This run uses the IHP SG13G2 PDK with a modified .lib file. The gates' delay, capacitance and power values were changed, so the results differ from those of the original IHP SG13G2. The other PDK files (.lef, .gds, wire RC) are unchanged.

### src/rtl/fetch_pkg.sv
// Types and default widths shared by the fetch stage and the memory it drives.
package fetch_pkg;

    localparam int WORD_SIZE_DEF = 16;
    localparam int ADDR_SIZE_DEF = 16;

    typedef enum logic [1:0] {
        IDLE = 2'd0,
        REQ  = 2'd1,
        WAIT = 2'd2,
        HOLD = 2'd3
    } fetch_state_t;

endpackage

### src/rtl/instr_fetch.sv
// Instruction fetch: PC, memory read request FSM and the output word register
// presented to the decoder over a valid/ready handshake.
module instr_fetch
    import fetch_pkg::*;
#(
    parameter int                 WORD_SIZE = WORD_SIZE_DEF,
    parameter int                 ADDR_SIZE = ADDR_SIZE_DEF,
    parameter logic [ADDR_SIZE-1:0] RESET_PC = '0
) (
    input  logic                 clk,
    input  logic                 rst,
    input  logic                 en,
    input  logic                 jmp_valid,
    input  logic [ADDR_SIZE-1:0] jmp_addr,
    output logic [ADDR_SIZE-1:0] mem_addr,
    output logic                 mem_oe,
    input  logic [WORD_SIZE-1:0] mem_data,
    output logic [WORD_SIZE-1:0] instr,
    output logic [ADDR_SIZE-1:0] instr_pc,
    output logic                 instr_valid,
    input  logic                 instr_ready,
    output logic [ADDR_SIZE-1:0] pc
);

    fetch_state_t         state_q, state_d;
    logic [ADDR_SIZE-1:0] pc_q, pc_d;
    logic [ADDR_SIZE-1:0] mem_addr_q, mem_addr_d;
    logic                 mem_oe_q, mem_oe_d;
    logic [WORD_SIZE-1:0] instr_q, instr_d;
    logic [ADDR_SIZE-1:0] instr_pc_q, instr_pc_d;
    logic                 instr_valid_q, instr_valid_d;
    logic                 handshake;

    assign handshake = instr_valid_q & instr_ready;

    always_comb begin
        state_d       = state_q;
        pc_d          = pc_q;
        instr_d       = instr_q;
        instr_pc_d    = instr_pc_q;
        instr_valid_d = instr_valid_q;

        unique case (state_q)
            IDLE: begin
                if (en) begin
                    state_d = REQ;
                end
            end
            REQ: begin
                state_d = WAIT;
            end
            WAIT: begin
                instr_d       = mem_data;
                instr_pc_d    = pc_q;
                pc_d          = pc_q + 1'b1;
                instr_valid_d = 1'b1;
                state_d       = HOLD;
            end
            HOLD: begin
                if (handshake) begin
                    instr_valid_d = 1'b0;
                    state_d       = en ? REQ : IDLE;
                end
            end
            default: begin
                state_d = IDLE;
            end
        endcase

        // A redirect cancels any in-flight read; the captured word is dropped.
        if (jmp_valid) begin
            pc_d          = jmp_addr;
            instr_d       = instr_q;
            instr_pc_d    = instr_pc_q;
            instr_valid_d = 1'b0;
            state_d       = en ? REQ : IDLE;
        end
    end

    // Memory port is registered so it lines up with the REQ state.
    always_comb begin
        mem_oe_d   = (state_d == REQ);
        mem_addr_d = mem_addr_q;
        if (state_d == REQ) begin
            mem_addr_d = pc_d;
        end
    end

    always_ff @(posedge clk) begin
        if (rst) begin
            state_q       <= IDLE;
            pc_q          <= RESET_PC;
            mem_addr_q    <= '0;
            mem_oe_q      <= 1'b0;
            instr_q       <= '0;
            instr_pc_q    <= '0;
            instr_valid_q <= 1'b0;
        end else begin
            state_q       <= state_d;
            pc_q          <= pc_d;
            mem_addr_q    <= mem_addr_d;
            mem_oe_q      <= mem_oe_d;
            instr_q       <= instr_d;
            instr_pc_q    <= instr_pc_d;
            instr_valid_q <= instr_valid_d;
        end
    end

    assign mem_addr    = mem_addr_q;
    assign mem_oe      = mem_oe_q;
    assign instr       = instr_q;
    assign instr_pc    = instr_pc_q;
    assign instr_valid = instr_valid_q;
    assign pc          = pc_q;

endmodule
### config.mk
export PLATFORM = ihp-sg13g2
export DESIGN_NAME = instr_fetch
export DESIGN_NICKNAME = d
export VERILOG_FILES = /design/src/rtl/fetch_pkg.sv /design/src/rtl/instr_fetch.sv
export SDC_FILE = /design/constraint.sdc
export NUM_CORES = 1
export LEC_CHECK = 0
export ABC_AREA = 1
export BUFFER_PORTS_ARGS = -buffer_cell sg13g2_buf_2
export CORE_MARGIN = 20
export CORE_UTILIZATION = 54
export CTS_BUF_LIST = sg13g2_buf_4
export CTS_CLUSTER_DIAMETER = 200
export DETAILED_ROUTE_END_ITERATION = 10
export HOLD_SLACK_MARGIN = 0.03
export LIB_FILES = /design/modified/sg13g2_stdcell_typ_1p20V_25C.lib
export PLACE_DENSITY_LB_ADDON = 0.1
export SETUP_SLACK_MARGIN = 0.2
export SLEW_MARGIN = 15
export SYNTH_ARGS = -nofsm -noshare
export SYNTH_HDL_FRONTEND = slang
export SYNTH_SLANG_ARGS = --single-unit
### constraint.sdc
create_clock -name clk -period 2.58 [get_ports clk]
set_input_delay 0.516 -clock clk [delete_from_list [all_inputs] [get_ports clk]]
set_output_delay 0.516 -clock clk [all_outputs]
set_load 0.02 [all_outputs]
### ihp-sg13g2_excerpts/config.mk
# Some lines of ihp-sg13g2/config.mk
# A value set with ?= is a default, which the design's own settings replace.
export DONT_USE_CELLS += \
sg13g2_lgcp_1 \
sg13g2_sighold \
sg13g2_slgcp_1 \
sg13g2_dfrbp_2
export CORE_MARGIN ?= 17.5
export PLACE_DENSITY ?= 0.65
export MIN_ROUTING_LAYER    ?= Metal2
export MAX_ROUTING_LAYER    ?= Metal5
### ihp-sg13g2_excerpts/tech.lef
# Some lines of ihp-sg13g2/lef/sg13g2_tech.lef
LAYER Metal2
  TYPE ROUTING ;
  DIRECTION VERTICAL ;
  PITCH 0.48 ;
  WIDTH 0.20 ;
END Metal2
LAYER Metal3
  TYPE ROUTING ;
  DIRECTION HORIZONTAL ;
  PITCH 0.42 ;
  WIDTH 0.20 ;
END Metal3
LAYER Metal4
  TYPE ROUTING ;
  DIRECTION VERTICAL ;
  PITCH 0.48 ;
  WIDTH 0.20 ;
END Metal4
LAYER Metal5
  TYPE ROUTING ;
  DIRECTION HORIZONTAL ;
  PITCH 0.42 ;
  WIDTH 0.20 ;
END Metal5
# Some lines of ihp-sg13g2/lef/sg13g2_stdcell.lef
SITE CoreSite
  CLASS CORE ;
  SIZE 0.48 BY 3.78 ;
END CoreSite
### ihp-sg13g2_excerpts/setRC.tcl
# Some lines of ihp-sg13g2/setRC.tcl
# Resistance in kohm and capacitance in pF, per um of wire. Final timing uses extracted values instead.
set_layer_rc -layer Metal2 -resistance 2.53519E-03 -capacitance 1.69121E-04
set_layer_rc -layer Metal3 -resistance 1.54329E-03 -capacitance 1.82832E-04
set_layer_rc -layer Metal4 -resistance 6.31424E-04 -capacitance 1.66454E-04
set_layer_rc -layer Metal5 -resistance 6.84051E-04 -capacitance 8.57431E-05
set_wire_rc -signal -resistance 2.07259E-03 -capacitance 1.73072E-04
set_wire_rc -clock -resistance 2.48603E-03 -capacitance 1.44812E-04
### ihp-sg13g2_excerpts/modified/cells.lib
/* Modified .lib (not the original IHP SG13G2 values) */
/* An excerpt, not the whole library; the values are the modified ones that the flow read. It holds,
   for a selection of cell families, the type with the most instances after synthesis of the first
   run. Some cells of the worst setup path after synthesis of the first run are included. Delay
   tables are given for some arcs of that path, cut to the rows and columns near its slews and
   loads. Of an arc's conditions, only those that set its delay on the path are kept. The other
   tables are samples, cut to their first index points. Other cells, attributes and tables are
   omitted. */
/* /design/modified/sg13g2_stdcell_typ_1p20V_25C.lib (modified) */
library (sg13g2_stdcell_typ_1p20V_25C) {
  delay_model : table_lookup;
  capacitive_load_unit (1,pf);
  leakage_power_unit : "1pW";
  time_unit : "1ns";
  voltage_unit : "1V";
  nom_voltage : 1.2;
  power_lut_template (POWER_7x7ds1) {
    variable_1 : input_transition_time;
    variable_2 : total_output_net_capacitance;
  }
  lu_table_template (TIMING_DELAY_7x7ds1) {
    variable_1 : input_net_transition;
    variable_2 : total_output_net_capacitance;
  }
  power_lut_template (passive_POWER_7x1ds1) {
    variable_1 : input_transition_time;
  }
  cell (sg13g2_a21o_1) {
    area : 12.7008;
    cell_leakage_power : 296.014;
    pin (X) {
      direction : "output";
      function : "((A1*A2)+B1)";
      timing () {
        related_pin : "A1";
        timing_sense : positive_unate;
        timing_type : combinational;
        when : "!B1";
        cell_fall (TIMING_DELAY_7x7ds1) {
          index_1 ("0.0186, 0.0966, 0.174, 0.3294");
          index_2 ("0.001, 0.0234");
          values ( \
            "0.14725, 0.249072", \
            "0.195062, 0.297968", \
            "0.227205, 0.33293", \
            "0.274006, 0.385584" \
          );
        }
      }
    }
    pin (A1) {
      direction : "input";
      capacitance : 0.00285346;
    }
    pin (A2) {
      direction : "input";
      capacitance : 0.00294771;
    }
    pin (B1) {
      direction : "input";
      capacitance : 0.00276321;
    }
  }
  cell (sg13g2_buf_1) {
    area : 7.2576;
    cell_leakage_power : 250.42;
    pin (X) {
      direction : "output";
      function : "A";
      timing () {
        related_pin : "A";
        timing_sense : positive_unate;
        timing_type : combinational;
        cell_rise (TIMING_DELAY_7x7ds1) {
          index_1 ("0.0186, 0.0966, 0.174");
          index_2 ("0.001, 0.0234");
          values ( \
            "0.057653, 0.133765", \
            "0.0962502, 0.173104", \
            "0.120394, 0.198104" \
          );
        }
      }
    }
    pin (A) {
      direction : "input";
      capacitance : 0.00196915;
    }
  }
  cell (sg13g2_dfrbpq_1) {
    area : 48.9888;
    cell_leakage_power : 821.931;
    pin (Q) {
      direction : "output";
      function : "IQ";
      timing () {
        related_pin : "CLK";
        timing_sense : non_unate;
        timing_type : rising_edge;
        cell_rise (TIMING_DELAY_7x7ds1) {
          index_1 ("0.0186, 0.0966, 0.174");
          index_2 ("0.001, 0.0234, 0.039, 0.0648");
          values ( \
            "0.307935, 0.436465, 0.521798, 0.663382", \
            "0.38195, 0.511613, 0.597174, 0.738053", \
            "0.432517, 0.561943, 0.647482, 0.788339" \
          );
        }
      }
    }
    pin (CLK) {
      direction : "input";
      capacitance : 0.00232653;
      internal_power () {
        rise_power (passive_POWER_7x1ds1) {
          index_1 ("0.0186, 0.0966");
          values ( \
            "0.00950025, 0.00916803" \
          );
        }
      }
    }
    pin (D) {
      direction : "input";
      capacitance : 0.00119248;
    }
    pin (RESET_B) {
      direction : "input";
      capacitance : 0.00427279;
    }
    ff (IQ,IQN) {
      clear : "RESET_B'";
      clocked_on : "CLK";
      next_state : "D";
    }
  }
  cell (sg13g2_inv_1) {
    area : 5.4432;
    cell_leakage_power : 173.259;
    pin (Y) {
      direction : "output";
      function : "!(A)";
      timing () {
        related_pin : "A";
        timing_sense : negative_unate;
        timing_type : combinational;
        cell_rise (TIMING_DELAY_7x7ds1) {
          index_1 ("0.0186, 0.0966, 0.174");
          index_2 ("0.001, 0.0234");
          values ( \
            "0.0248833, 0.102725", \
            "0.0481984, 0.154129", \
            "0.0598458, 0.194846" \
          );
        }
      }
      internal_power () {
        related_pin : "A";
        rise_power (POWER_7x7ds1) {
          index_1 ("0.0186, 0.0966, 0.174");
          index_2 ("0.001, 0.0234");
          values ( \
            "0.00217127, 0.00279212", \
            "0.00217063, 0.00244652", \
            "0.002433, 0.00236686" \
          );
        }
      }
    }
    pin (A) {
      direction : "input";
      capacitance : 0.00249468;
    }
  }
  cell (sg13g2_nand2_2) {
    area : 10.8864;
    pin (Y) {
      direction : "output";
      function : "!(A*B)";
      timing () {
        related_pin : "A";
        timing_sense : negative_unate;
        timing_type : combinational;
        cell_rise (TIMING_DELAY_7x7ds1) {
          index_1 ("0.0186, 0.0966, 0.174");
          index_2 ("0.001, 0.0468, 0.078");
          values ( \
            "0.0288272, 0.122237, 0.183393", \
            "0.0549504, 0.182386, 0.245664", \
            "0.0675726, 0.229778, 0.300546" \
          );
        }
      }
    }
    pin (A) {
      direction : "input";
      capacitance : 0.00419372;
    }
    pin (B) {
      direction : "input";
      capacitance : 0.00428485;
    }
  }
  cell (sg13g2_nand3_1) {
    area : 9.072;
    cell_leakage_power : 187.447;
    pin (Y) {
      direction : "output";
      function : "!(A*B*C)";
    }
    pin (A) {
      direction : "input";
      capacitance : 0.00215983;
    }
    pin (B) {
      direction : "input";
      capacitance : 0.00225712;
    }
    pin (C) {
      direction : "input";
      capacitance : 0.00223438;
    }
  }
  cell (sg13g2_nand4_1) {
    area : 10.8864;
    pin (Y) {
      direction : "output";
      function : "!(A*B*C*D)";
      timing () {
        related_pin : "A";
        timing_sense : negative_unate;
        timing_type : combinational;
        cell_fall (TIMING_DELAY_7x7ds1) {
          index_1 ("0.0186, 0.0966, 0.174, 0.3294");
          index_2 ("0.001, 0.0234");
          values ( \
            "0.0805705, 0.333056", \
            "0.11743, 0.379996", \
            "0.143401, 0.42687", \
            "0.180572, 0.511582" \
          );
        }
      }
    }
    pin (A) {
      direction : "input";
      capacitance : 0.00215327;
    }
    pin (B) {
      direction : "input";
      capacitance : 0.00225775;
    }
    pin (C) {
      direction : "input";
      capacitance : 0.0022718;
    }
    pin (D) {
      direction : "input";
      capacitance : 0.00224951;
    }
  }
  cell (sg13g2_nor2_2) {
    area : 10.8864;
    cell_leakage_power : 451.142;
    pin (Y) {
      direction : "output";
      function : "!(A+B)";
      timing () {
        related_pin : "B";
        timing_sense : negative_unate;
        timing_type : combinational;
        cell_rise (TIMING_DELAY_7x7ds1) {
          index_1 ("0.0966, 0.174, 0.3294");
          index_2 ("0.001, 0.0234");
          values ( \
            "0.0944004, 0.243833", \
            "0.113727, 0.295752", \
            "0.14053, 0.375145" \
          );
        }
      }
    }
    pin (A) {
      direction : "input";
      capacitance : 0.00626759;
    }
    pin (B) {
      direction : "input";
      capacitance : 0.00605267;
    }
  }
  cell (sg13g2_o21ai_1) {
    area : 9.072;
    cell_leakage_power : 284.94;
    pin (Y) {
      direction : "output";
      function : "!((A1+A2)*B1)";
      timing () {
        related_pin : "A1";
        timing_sense : negative_unate;
        timing_type : combinational;
        cell_rise (TIMING_DELAY_7x7ds1) {
          index_1 ("0.0186, 0.0966");
          index_2 ("0.001, 0.0234, 0.039");
          values ( \
            "0.133015, 0.445018, 0.658658", \
            "0.189743, 0.509504, 0.723707" \
          );
        }
      }
      internal_power () {
        related_pin : "B1";
        rise_power (POWER_7x7ds1) {
          index_1 ("0.0186, 0.0966, 0.174");
          index_2 ("0.001, 0.0234, 0.039");
          values ( \
            "0.00155353, 0.00202463, 0.00201764", \
            "0.00141284, 0.00180812, 0.00184387", \
            "0.00154886, 0.00167542, 0.0018005" \
          );
        }
      }
    }
    pin (A1) {
      direction : "input";
      capacitance : 0.00367499;
    }
    pin (A2) {
      direction : "input";
      capacitance : 0.00364125;
    }
    pin (B1) {
      direction : "input";
      capacitance : 0.0034985;
    }
  }
  cell (sg13g2_tiehi) {
    area : 7.2576;
    cell_leakage_power : 108.584;
    pin (L_HI) {
      direction : "output";
      function : "1";
    }
  }
}
(results with the modified .lib)
# Cells and area after synthesis of the first run, for the excerpt's cell types
[synth_cell_usage]
columns = ["cell", "n", "area_um2"]
rows = [
  ["inv_1", 119, 647.7],
  ["dfrbpq_1", 68, 3331.2],
  ["o21ai_1", 54, 489.9],
  ["nand3_1", 44, 399.2],
  ["a21o_1", 19, 241.3],
  ["buf_1", 17, 123.4],
  ["nand4_1", 8, 87.1],
  ["nand2_2", 2, 21.8],
  ["nor2_2", 1, 10.9],
  ["tiehi", 1, 7.3],
  ["other types (9)", 91, 762.0],
  ["all cells", 424, 6121.8],
]

# Worst setup path after synthesis of the first run, arc by arc
# OpenSTA, ideal clock, no wires.
[synth_path_start]
path_type = "register -> register"
launch_clk_at_ns = 0.0000
[synth_arcs]
columns = ["cell", "arc", "edges", "input_transition_ns", "fanout", "load_cap_pF", "cell_delay_ns", "t_out_ns"]
rows = [
  ["dfrbpq_1", "CLK -> Q", "rise -> rise", 0.0000, 3, 0.0240, 0.4220, 0.4220],
  ["nand3_1", "B -> Y", "rise -> fall", 0.2082, 5, 0.0162, 0.3013, 0.7233],
  ["nor2_2", "B -> Y", "fall -> rise", 0.2430, 3, 0.0069, 0.1798, 0.9032],
  ["nand4_1", "A -> Y", "rise -> fall", 0.1511, 3, 0.0091, 0.2362, 1.1393],
  ["inv_2", "A -> Y", "fall -> rise", 0.2263, 2, 0.0044, 0.0656, 1.2049],
  ["nand4_1", "A -> Y", "rise -> fall", 0.0580, 3, 0.0091, 0.1925, 1.3974],
  ["inv_2", "A -> Y", "fall -> rise", 0.2263, 2, 0.0044, 0.0656, 1.4630],
  ["nand4_1", "A -> Y", "rise -> fall", 0.0580, 3, 0.0091, 0.1925, 1.6556],
  ["inv_2", "A -> Y", "fall -> rise", 0.2263, 2, 0.0064, 0.0729, 1.7284],
  ["nand2_2", "A -> Y", "rise -> fall", 0.0635, 2, 0.0063, 0.0743, 1.8028],
  ["nand2_2", "A -> Y", "fall -> rise", 0.0845, 1, 0.0022, 0.0541, 1.8568],
  ["nand3_1", "A -> Y", "rise -> fall", 0.0419, 2, 0.0050, 0.1078, 1.9646],
  ["a21o_1", "A1 -> X", "fall -> fall", 0.1001, 1, 0.0024, 0.2032, 2.1678],
  ["inv_1", "A -> Y", "fall -> rise", 0.0420, 1, 0.0012, 0.0326, 2.2004],
]
[synth_capture]
arrival_time_ns = 2.2004
t_required_ns = 2.3508
path_slack_ns = 0.1504

(results with the modified .lib)
==> load_flow_metrics.sql, run 1 <==
INSERT INTO impl_metrics (metric_group, metric, value, unit) VALUES
('outcome', 'outcome', 'complete, but fails checks', ''),
('outcome', 'violations', 'fanout limit', ''),
('power', 'leakagePower', '412', 'nW'),
('sta', 'slew_headroom', '86.1', '%'),
('synth', 'yosys-mux-area-fraction', '0', '%'),
('setup_path', 'cp-start-kind', 'flip-flop', ''),
('floorplanning', 'dieHeight', '146', 'um'),
('synth', 'synth-seq-cells', '68', ''),
('cts', 'max_h_tree_level', '4', ''),
('cells_and_area', 'commonest_non_fill_non_tap_cell_in_the_layout', 'sg13g2_inv_1', ''),
('synth', 'synth_comb_area_leader', 'simple AND/OR/NAND/NOR gates', ''),
('synth', 'synth_xor_area_share', '0', '%'),
('global_route', 'antenna_found_initial', '0', ''),
('setup_path', 'crit_path_max_fanout', '4', ''),
('min_path', 'worst_min_delay_path_class', 'in -> reg', ''),
('route', 'post_drt_wl_per_cell', '20.7', 'um'),
('sta', 'unrepaired_setup_endpoints_after_global_routing', 'true', ''),
('setup_path', 'family_with_the_most_delay_on_the_worst_path', 'simple AND/OR/NAND/NOR gates', ''),
('setup_path', 'cp.buffers_inverters', '5', ''),
('route', 'via_per_inst', '4.79', ''),
('cells_and_area', 'filler_cell_count', '499', ''),
('floorplanning', 'floorplan.die_area', '21500', 'um^2'),
('floorplanning', 'fp.dieW', '146', 'um'),
('sta', 'layout_min_cycle_time', '2.55', 'ns'),
('route', 'route.layer.metal2.wl', '7470', 'um'),
('sta', 'fmaxAchievable', '392', 'MHz'),
('cts', 'cts_tree', 'done', ''),
('synth', 'synthSimpleGateAreaFrac', '19.7', '%'),
('setup_path', 'critical_path.endpoint_type', 'flip-flop', ''),
('sta', 'setup_total_negative_slack', '0', 'ns'),
('sta', 'fin_worst_hold_slack', '0.502', 'ns'),
('cells_and_area', 'mostFrequentLayoutCells', 'sg13g2_inv_1 (131), sg13g2_buf_2 (105), sg13g2_tiehi (68)', ''),
('synth', 'postSynthCellCount', '424', ''),
('cts', 'root_cell_of_the_clock_tree', 'sg13g2_buf_4', ''),
('floorplanning', 'floorplan.rows', '27', ''),
('place', 'gp_congestion', '0.513', ''),
('route', 'routed_wire_length', '13700', 'um'),
('global_route', 'grt-ovfl-total', '0', ''),
('setup_path', 'arrival', '2.63', 'ns'),
('cells_and_area', 'nets', '687', ''),
('synth', 'mappedNetlistArea', '6120', 'um^2'),
('synth', 'yosysUniqueCellTypes', '19', ''),
('setup_path', 'critical-path-top-cell-by-count', 'sg13g2_buf_1', ''),
('global_route', 'first_global_vias', '3200', ''),
('power', 'max_vdd_drop', '0.00453', 'V'),
('cts', 'cts_hold_repair.buffers', '0', ''),
('setup_path', 'worst_ep_required_time', '2.67', 'ns'),
('route', 'wl_metal4', '380', 'um'),
('route', 'route.vias.total', '3173', ''),
('setup_path', 'crit_path_max_delay_cell_type', 'sg13g2_dfrbpq_2', ''),
('cts', 'clk_path_buf_depth', '2', ''),
('floorplanning', 'floorplan.tapcells', '0', ''),
('sta', 'drv_fanout', '1', ''),
('route', 'drt_first_iter_violations', '192', ''),
('route', 'wl_metal3', '5860', 'um'),
('cts', 'clock_sinks', '68', ''),
('place', 'place.detailed.hpwl', '10400', 'um'),
('synth', 'yosysSeqAreaShare', '54.4', '%'),
('sta', 'slew_at_the_pin_closest_to_its_max_slew_limit', '0.348', 'ns'),
('power', 'power.density', '243', 'nW/um^2'),
('setup_path', 'worst-setup-path-type', 'reg -> reg', ''),
('sta', 'finalClockSkew', '0.00655', 'ns'),
('cells_and_area', 'area_growth_syn_to_layout', '33.5', '%'),
('route', 'drc', '0', ''),
('cells_and_area', 'drive_gt1_share', '21.9', '%'),
('sta', 'timing.final.setup_violations', '0', ''),
('route', 'final_antenna_net_count', '0', ''),
('sta', 'slew_violations', '0', ''),
('place', 'io_buffer_count', '102', ''),
('floorplanning', 'initial_utilization', '56.5', '%'),
('setup_path', 'path_cells', 'nand3_1, buf_1, nor2_2, nand4_1, inv_2, nand4_1, buf_1, buf_1, nand2_2, nand3_1, o21ai_1, o21ai_1, inv_1', '');
-- what timing repair did --
action | in CTS | in global routing
gates resized for setup | 2 | 16
setup endpoints to repair | 15 | 22
setup buffers | 10 | 16
pin swaps | 0 | 11
-- registers in the layout, indices dropped and copies added (netlist names) --
signal	flops
instr	16
instr_pc	16
instr_valid	1
mem_addr	16
mem_oe	1
pc	16
state_q	2
-- logic make-up after synthesis --
group,after synthesis
buf+inv,142
simple gates,139
compound gates,74
flops,68
other cells,1
-- synthesized netlist by cell type --
cell             instances  area [um^2]
sg13g2_inv_1           119          648
sg13g2_dfrbpq_1         68         3330
sg13g2_o21ai_1          54          490
sg13g2_nand3_1          44          399
sg13g2_nand2_1          42          305
sg13g2_nand2b_1         40          363
sg13g2_a21o_1           19          241
sg13g2_buf_1            17          123
sg13g2_nand4_1           8         87.1
sg13g2_inv_2             3         21.8
sg13g2_nand2_2           2         21.8
sg13g2_a21oi_1           1         9.07
sg13g2_buf_2             1         9.07
sg13g2_buf_8             1         23.6
sg13g2_inv_4             1         10.9
sg13g2_nand3b_1          1         12.7
sg13g2_nor2_1            1         7.26
sg13g2_nor2_2            1         10.9
sg13g2_tiehi             1         7.26
-- metal layers --
layer	vias up	global-route usage (%)	part of all wire (%)
Metal5	-	0	0
Metal4	0	0.0431	2.8
Metal3	76	13.6	43
Metal2	1359	21.9	54
Metal1	1738	-	-
-- layout make-up --
| cell class | count | area, um^2 | share of cell area (%) |
|---|---|---|---|
| clock buffer | 17 | 247 | 3.02 |
| multi-input combinational | 213 | 1980 | 24.2 |
| tie | 68 | 494 | 6.04 |
| clock inverter | 15 | 81.6 | 0.999 |
| inverter | 123 | 689 | 8.44 |
| timing repair buffer | 159 | 1340 | 16.4 |
| sequential | 68 | 3340 | 40.9 |
-- worst paths after layout --
check | from | endpoint | slack (ns) | cells after the start
worst min-delay path | mem_data[14] | instr[14] | 0.50 | 4
worst max-delay path | pc[2] | mem_addr[10] | 0.03 | 13
worst min register to register | instr_pc[0] | instr_pc[0] | 0.63 | 2
worst max register to register | pc[2] | mem_addr[10] | 0.03 | 13
-- worst min-delay path, delay by kind of cell --
| family | cells | cell delay, ns |
|---|---|---|
| buffers and inverters | 2 | 0.09 |
| AND/OR/NAND/NOR | 2 | 0.16 |
-- through the flow --
stage	instance area [um^2]	utilization, %	total power, W	setup slack, ns
2_1_floorplan	6610	-	0.00142	0.224
3_3_place_gp	7600	70.2	0.00150	-0.00906
3_5_place_dp	7600	70.2	0.00150	-0.0734
4_1_cts	8010	74.0	0.00199	0.206
5_1_grt	8170	75.5	0.00207	-0.0943
6_report	8170	75.5	0.00199	0.0320
-- power breakdown --
| group | internal [W] | total, W | switching [W] |
|---|---|---|---|
| Sequential | 0.00127 | 0.00129 | 0.0000181 |
| Clock | 0.000252 | 0.000491 | 0.000239 |
| Combinational | 0.0000870 | 0.000205 | 0.000118 |
Power figures use the tool's default switching activity.
==> inputs of run 2 (changes only) <==
CAP_MARGIN = 15   (was not set)
MAX_ROUTING_LAYER = Metal4   (was not set)
clock period = 2.5 ns   (was 2.58 ns; I/O delays follow)
(results with the modified .lib)
==> load_flow_metrics.sql, run 2 (synthesis gave the netlist of run 1 again) <==
INSERT INTO impl_metrics (metric_group, metric, value, unit) VALUES
('setup_path', 'timing.critical_path.slowest_cell_delay', '0.39', 'ns'),
('floorplanning', 'floorplan.die_area', '21500', 'um^2'),
('power', 'seq_power_share', '64.4', '%'),
('setup_path', 'critical_path.endpoint_type', 'flip-flop', ''),
('cells_and_area', 'drive_gt1_share', '23.2', '%'),
('floorplanning', 'floorplan.tapcells', '0', ''),
('place', 'dpl_worst_slack', '-0.176', 'ns'),
('global_route', 'grt-ovfl-total', '0', ''),
('power', 'leakagePower', '406', 'nW'),
('cells_and_area', 'mostFrequentLayoutCells', 'sg13g2_inv_1 (132), sg13g2_buf_2 (112), sg13g2_buf_1 (73)', ''),
('setup_path', 'setup.worst_path.start', 'state_q[0]', ''),
('sta', 'slew_violations', '0', ''),
('sta', 'finalClockSkew', '0.0119', 'ns'),
('power', 'power_switching', '0.000403', 'W'),
('setup_path', 'cp.buffers_inverters', '12', ''),
('sta', 'period_share', '108', '%'),
('sta', 'postLayoutSetupSlackWorst', '-0.196', 'ns'),
('outcome', 'violations', 'fanout limit, setup timing', ''),
('cells_and_area', 'filler_cell_count', '452', ''),
('setup_path', 'crit_path_max_fanout', '2', ''),
('cts', 'total_cts_buffers', '17', ''),
('power', 'cell_internal_pwr', '0.00166', 'W'),
('floorplanning', 'core', '10800', 'um^2'),
('cells_and_area', 'final_core_utilization', '78.0', '%'),
('power', 'power.density', '245', 'nW/um^2'),
('setup_path', 'endpoint', 'mem_addr[4]', ''),
('sta', 'setup_total_negative_slack', '-2.18', 'ns'),
('place', 'io_buffer_count', '102', ''),
('cts', 'clock_latency', '0.33', 'ns'),
('floorplanning', 'floorplan.io_pins', '103', ''),
('sta', 'unrepaired_setup_endpoints_after_global_routing', 'true', ''),
('route', 'drtPass1Iterations', '4', ''),
('place', 'gp_congestion', '0.633', ''),
('power', 'comb_power_share', '10.6', '%'),
('setup_path', 'r2r-end', 'mem_addr[4]', ''),
('global_route', 'grtUsageTotal', '12.6', '%'),
('route', 'final_antenna_net_count', '0', ''),
('route', 'post_drt_wl_per_cell', '21.8', 'um'),
('setup_path', 'r2r_setup_slack', '-0.20', 'ns'),
('place', 'place.detailed.hpwl', '10400', 'um'),
('sta', 'timing.final.setup_violations', '21', ''),
('global_route', 'first_pass_grt_wire_length', '21700', 'um'),
('sta', 'slew_at_the_pin_closest_to_its_max_slew_limit', '0.350', 'ns'),
('cts', 'clk_pin_slew_worst_paths', '0.05', 'ns'),
('cells_and_area', 'commonest_non_fill_non_tap_cell_in_the_layout', 'sg13g2_inv_1', ''),
('sta', 'final_number_of_hold_violating_endpoints', '0', ''),
('cts', 'root_cell_of_the_clock_tree', 'sg13g2_buf_4', ''),
('global_route', 'first_global_vias', '3450', ''),
('cts', 'clock_sinks', '68', ''),
('setup_path', 'critical-path-top-cell-by-count', 'sg13g2_buf_1', ''),
('setup_path', 'worst-setup-path-type', 'reg -> reg', ''),
('setup_path', 'worst_ep_required_time', '2.58', 'ns'),
('cells_and_area', 'insertedDiodeCount', '0', ''),
('floorplanning', 'initial_utilization', '56.5', '%'),
('sta', 'fmaxAchievable', '371', 'MHz'),
('floorplanning', 'dieHeight', '146', 'um'),
('route', 'routed_wire_length', '15100', 'um'),
('power', 'post-layout-total-power', '0.00207', 'W'),
('route', 'drt_first_iter_violations', '273', ''),
('cts', 'max_h_tree_level', '4', ''),
('setup_path', 'critical_path.reg2reg.startpoint', 'state_q[0]', ''),
('setup_path', 'path_cells', 'inv_4, nand3_1, buf_2, nor2_2, buf_2, buf_2, buf_1, buf_1, buf_1, buf_1, buf_1, buf_2, nand2_2, buf_1, nand3_1, o21ai_1, o21ai_1, inv_1', ''),
('min_path', 'worst_min_delay_path_class', 'in -> reg', ''),
('setup_path', 'worst_reg2reg_path_depth', '18', ''),
('outcome', 'outcome', 'complete, but fails checks', ''),
('route', 'drc', '0', ''),
('setup_path', 'arrival', '2.78', 'ns'),
('floorplanning', 'floorplan.rows', '27', ''),
('route', 'via_per_inst', '4.98', ''),
('power', 'sw_frac_of_total', '19.5', '%'),
('power', 'max_vdd_drop', '0.00322', 'V'),
('setup_path', 'family_with_the_most_delay_on_the_worst_path', 'buffers and inverters', ''),
('cts', 'cts_tree', 'done', ''),
('setup_path', 'cp-start-kind', 'flip-flop', ''),
('power', 'power_frac_clock', '25.0', '%'),
('cells_and_area', 'nets', '715', ''),
('run', 'max-cap-violations', '0', ''),
('route', 'route.vias.total', '3439', ''),
('floorplanning', 'fp.dieW', '146', 'um'),
('setup_path', 'cp_num_cells', '18', ''),
('min_path', 'worst_hold_startpoint', 'mem_data[9]', ''),
('cells_and_area', 'area_growth_syn_to_layout', '38.0', '%'),
('sta', 'drv_fanout', '1', ''),
('sta', 'slew_headroom', '86.0', '%'),
('sta', 'layout_min_cycle_time', '2.70', 'ns'),
('global_route', 'antenna_found_initial', '0', ''),
('setup_path', 'crit_path_max_delay_cell_type', 'sg13g2_dfrbpq_2', ''),
('cts', 'clk_path_buf_depth', '2', ''),
('global_route', 'grt_max_degree', '17', '');
-- run 2: cell type report --
cell class	instances	area, um^2	share of cell area [%]
clock inverters	15	81.6	0.966
tie cells	68	494	5.84
clock buffers	17	247	2.92
multi-input cells	213	2000	23.7
flip-flops and latches	68	3340	39.5
inverters	123	691	8.18
repair buffers	187	1590	18.9
-- run 2: worst min-delay path by stage --
stage | to | slack, ns | cells after the start
floorplan | instr_valid | 0.65 | 3
global placement | instr_pc[0] | 0.59 | 2
detailed placement | instr[13] | 0.61 | 3
CTS | instr[3] | 0.47 | 4
global route | instr[6] | 0.46 | 4
finish | instr[9] | 0.49 | 4
-- run 2: worst reg2reg max path, stage delays in order (launching register included) --
cell and delay [ns]:
sg13g2_dfrbpq_2 0.39, sg13g2_inv_4 0.04, sg13g2_nand3_1 0.10, sg13g2_buf_2 0.15, sg13g2_nor2_2 0.16, sg13g2_buf_2 0.15
sg13g2_buf_2 0.09, sg13g2_buf_1 0.07, sg13g2_buf_1 0.08, sg13g2_buf_1 0.11, sg13g2_buf_1 0.09, sg13g2_buf_1 0.08
sg13g2_buf_2 0.10, sg13g2_nand2_2 0.09, sg13g2_buf_1 0.12, sg13g2_nand3_1 0.10, sg13g2_o21ai_1 0.21, sg13g2_o21ai_1 0.26
sg13g2_inv_1 0.08
-- run 2: routing by layer --
| metal | up-vias | global-route usage, % | wire length, um |
|---|---|---|---|
| Metal1 | 1789 | - | - |
| Metal2 | 1486 | 21.9 | 7500 |
| Metal3 | 164 | 14.6 | 6510 |
| Metal4 | 0 | 0.496 | 1060 |
| Metal5 | - | - | 0 |
-- run 2: power by group through the flow --
stage          combinational [W]  clock [W]  sequential [W]
2_1_floorplan          0.0000996          0         0.00137
3_3_place_gp            0.000200          0         0.00135
3_5_place_dp            0.000205          0         0.00135
4_1_cts                 0.000209   0.000520         0.00133
5_1_grt                 0.000242   0.000569         0.00133
6_report                0.000219   0.000516         0.00133
-- run 2: metrics by stage --
step | cell area [um^2] | cells | hold slack [ns]
after floorplan | 6610 | 491 | 0.650
after global placement | 7620 | 607 | 0.586
after detailed placement | 7620 | 607 | 0.607
after CTS | 8270 | 678 | 0.474
after global routing | 8450 | 691 | 0.462
final | 8450 | 691 | 0.491
-- run 2: repair_timing --
item,CTS,global route
hold buffers,0,0
pin swaps,8,13
resized for setup,8,24
setup buffers,39,13
setup endpoints to repair,14,26
==> inputs of run 3 (changes only) <==
CORE_UTILIZATION = 58   (was 54)
clock period = 3.15 ns   (was 2.5 ns; I/O delays follow)
(results with the modified .lib)
==> load_flow_metrics.sql, run 3 (synthesis gave the netlist of run 1 again) <==
INSERT INTO impl_metrics (metric_group, metric, value, unit) VALUES
('outcome', 'violations', 'fanout limit', ''),
('cells_and_area', 'final_core_utilization', '78.6', '%'),
('sta', 'slew_at_the_pin_closest_to_its_max_slew_limit', '0.339', 'ns'),
('setup_path', 'r2r_setup_slack', '0.49', 'ns'),
('power', 'cell_internal_pwr', '0.00131', 'W'),
('run', 'max-cap-violations', '0', ''),
('cells_and_area', 'nets', '659', ''),
('cells_and_area', 'drive_gt1_share', '20.1', '%'),
('floorplanning', 'fp.dieW', '143', 'um'),
('setup_path', 'worst-setup-path-type', 'reg -> reg', ''),
('floorplanning', 'floorplan.io_pins', '103', ''),
('setup_path', 'setup.worst_path.start', 'state_q[0]', ''),
('floorplanning', 'dieHeight', '143', 'um'),
('floorplanning', 'floorplan.tapcells', '0', ''),
('cells_and_area', 'insertedDiodeCount', '0', ''),
('setup_path', 'worst_ep_required_time', '3.24', 'ns'),
('route', 'post_drt_wl_per_cell', '20.9', 'um'),
('sta', 'timing.final.setup_violations', '0', ''),
('power', 'power_switching', '0.000297', 'W'),
('cts', 'cts-resized-gates', '0', ''),
('setup_path', 'arrival', '2.76', 'ns'),
('sta', 'unrepaired_setup_endpoints_after_global_routing', 'false', ''),
('sta', 'slew_violations', '0', ''),
('cts', 'clk_pin_slew_worst_paths', '0.05', 'ns'),
('sta', 'finalClockSkew', '0.00940', 'ns'),
('setup_path', 'critical_path.reg2reg.startpoint', 'state_q[0]', ''),
('place', 'io_buffer_count', '102', ''),
('route', 'final_antenna_net_count', '0', ''),
('setup_path', 'crit_path_max_fanout', '5', ''),
('cts', 'total_cts_buffers', '17', ''),
('power', 'comb_power_share', '10.2', '%'),
('global_route', 'grt_max_degree', '17', ''),
('route', 'routed_wire_length', '13200', 'um'),
('global_route', 'first_global_vias', '3157', ''),
('global_route', 'grt-ovfl-total', '0', ''),
('cts', 'cts_tree', 'done', ''),
('cells_and_area', 'mostFrequentLayoutCells', 'sg13g2_inv_1 (131), sg13g2_buf_2 (103), sg13g2_dfrbpq_1 (68), sg13g2_tiehi (68), sg13g2_o21ai_1 (54)', ''),
('sta', 'period_share', '84.5', '%'),
('sta', 'final_number_of_hold_violating_endpoints', '0', ''),
('power', 'power_frac_clock', '24.2', '%'),
('place', 'gp_congestion', '0.629', ''),
('setup_path', 'critical_path.endpoint_type', 'flip-flop', ''),
('cells_and_area', 'commonest_non_fill_non_tap_cell_in_the_layout', 'sg13g2_inv_1', ''),
('outcome', 'outcome', 'complete, but fails checks', ''),
('route', 'drt_first_iter_violations', '190', ''),
('floorplanning', 'floorplan.die_area', '20400', 'um^2'),
('route', 'via_per_inst', '5.02', ''),
('sta', 'drv_fanout', '1', ''),
('floorplanning', 'initial_utilization', '60.9', '%'),
('global_route', 'first_pass_grt_wire_length', '19900', 'um'),
('min_path', 'worst_hold_startpoint', 'mem_data[15]', ''),
('floorplanning', 'core', '10000', 'um^2'),
('cts', 'clock_latency', '0.32', 'ns'),
('power', 'leakagePower', '343', 'nW'),
('route', 'drc', '0', ''),
('setup_path', 'endpoint', 'pc[14]', ''),
('setup_path', 'worst_reg2reg_path_depth', '15', ''),
('power', 'sw_frac_of_total', '18.5', '%'),
('cts', 'clock_sinks', '68', ''),
('route', 'route.vias.total', '3171', ''),
('setup_path', 'cp-start-kind', 'flip-flop', ''),
('setup_path', 'r2r-end', 'pc[14]', ''),
('cts', 'max_h_tree_level', '4', ''),
('global_route', 'grtUsageTotal', '12.5', '%'),
('global_route', 'antenna_found_initial', '0', ''),
('min_path', 'worst_min_delay_path_class', 'in -> reg', ''),
('floorplanning', 'floorplan.rows', '26', ''),
('route', 'drtPass1Iterations', '4', ''),
('cells_and_area', 'area_growth_syn_to_layout', '29.1', '%'),
('cells_and_area', 'filler_cell_count', '466', ''),
('power', 'max_vdd_drop', '0.00339', 'V'),
('power', 'seq_power_share', '65.6', '%'),
('cts', 'clk_path_buf_depth', '2', ''),
('sta', 'fmaxAchievable', '376', 'MHz'),
('sta', 'slew_headroom', '86.5', '%'),
('sta', 'layout_min_cycle_time', '2.66', 'ns'),
('cts', 'root_cell_of_the_clock_tree', 'sg13g2_buf_4', ''),
('sta', 'setup_total_negative_slack', '0', 'ns'),
('place', 'place.detailed.hpwl', '10700', 'um'),
('power', 'power.density', '204', 'nW/um^2');
## run 3: layout make-up
| type | instances | area, um^2 | area share [%] |
|---|---|---|---|
| clock inverter | 12 | 65.3 | 0.827 |
| clock buffer | 17 | 247 | 3.12 |
| tie | 68 | 494 | 6.25 |
| multi-input combinational | 213 | 1950 | 24.6 |
| sequential | 68 | 3330 | 42.2 |
| inverter | 123 | 680 | 8.61 |
| timing repair buffer | 131 | 1140 | 14.4 |
## run 3: layer usage
metal,up-vias,wire (um),global-route usage (%)
Metal1,1679,-,-
Metal2,1370,7070,23.5
Metal3,122,5470,13.4
Metal4,0,655,0.279
Metal5,-,0,-
## run 3: repair_timing
| item | CTS | global route |
|---|---|---|
| hold buffers | 0 | 0 |
| setup endpoints to repair | 0 | 8 |
| setup buffers | 0 | 2 |
## run 3: worst min-delay path by stage
stage,end,slack (ns),depth (start not counted)
6_report,instr[15],0.63,4
5_1_grt,instr[15],0.62,4
4_1_cts,instr[15],0.61,4
3_5_place_dp,instr[7],0.61,3
3_3_place_gp,instr[8],0.60,3
2_1_floorplan,instr_valid,0.65,3
## run 3: worst max-delay path: stages (launching register included)
cell and delay [ns]:
sg13g2_dfrbpq_1 0.43, sg13g2_inv_4 0.05, sg13g2_nand3_1 0.11, sg13g2_buf_2 0.16, sg13g2_nor2_2 0.14, sg13g2_nand4_1 0.28, sg13g2_inv_2 0.08, sg13g2_nand4_1 0.23
sg13g2_inv_2 0.07, sg13g2_nand4_1 0.23, sg13g2_inv_2 0.08, sg13g2_nand2_2 0.08, sg13g2_nand2_2 0.05, sg13g2_nand3_1 0.16, sg13g2_a21o_1 0.24, sg13g2_inv_1 0.04
## run 3: power groups by stage
stage	logic, W	registers [W]	clock network (W)
floorplan	0.0000791	0.00109	0
global placement	0.000157	0.00107	0
detailed placement	0.000161	0.00107	0
CTS	0.000163	0.00105	0.000400
global route	0.000182	0.00106	0.000432
finish	0.000164	0.00106	0.000390
## run 3: per-stage QoR
stage | std cells | hold WS [ns] | cell area [um^2] | total power [W] | setup slack (ns)
floorplan | 491 | 0.650 | 6610 | 0.00117 | 0.720
CTS | 630 | 0.611 | 7890 | 0.00162 | 0.342
global route | 632 | 0.616 | 7900 | 0.00167 | 0.324
detailed placement | 601 | 0.612 | 7570 | 0.00123 | 0.370
global placement | 601 | 0.600 | 7570 | 0.00122 | 0.600
finish | 632 | 0.629 | 7900 | 0.00161 | 0.490
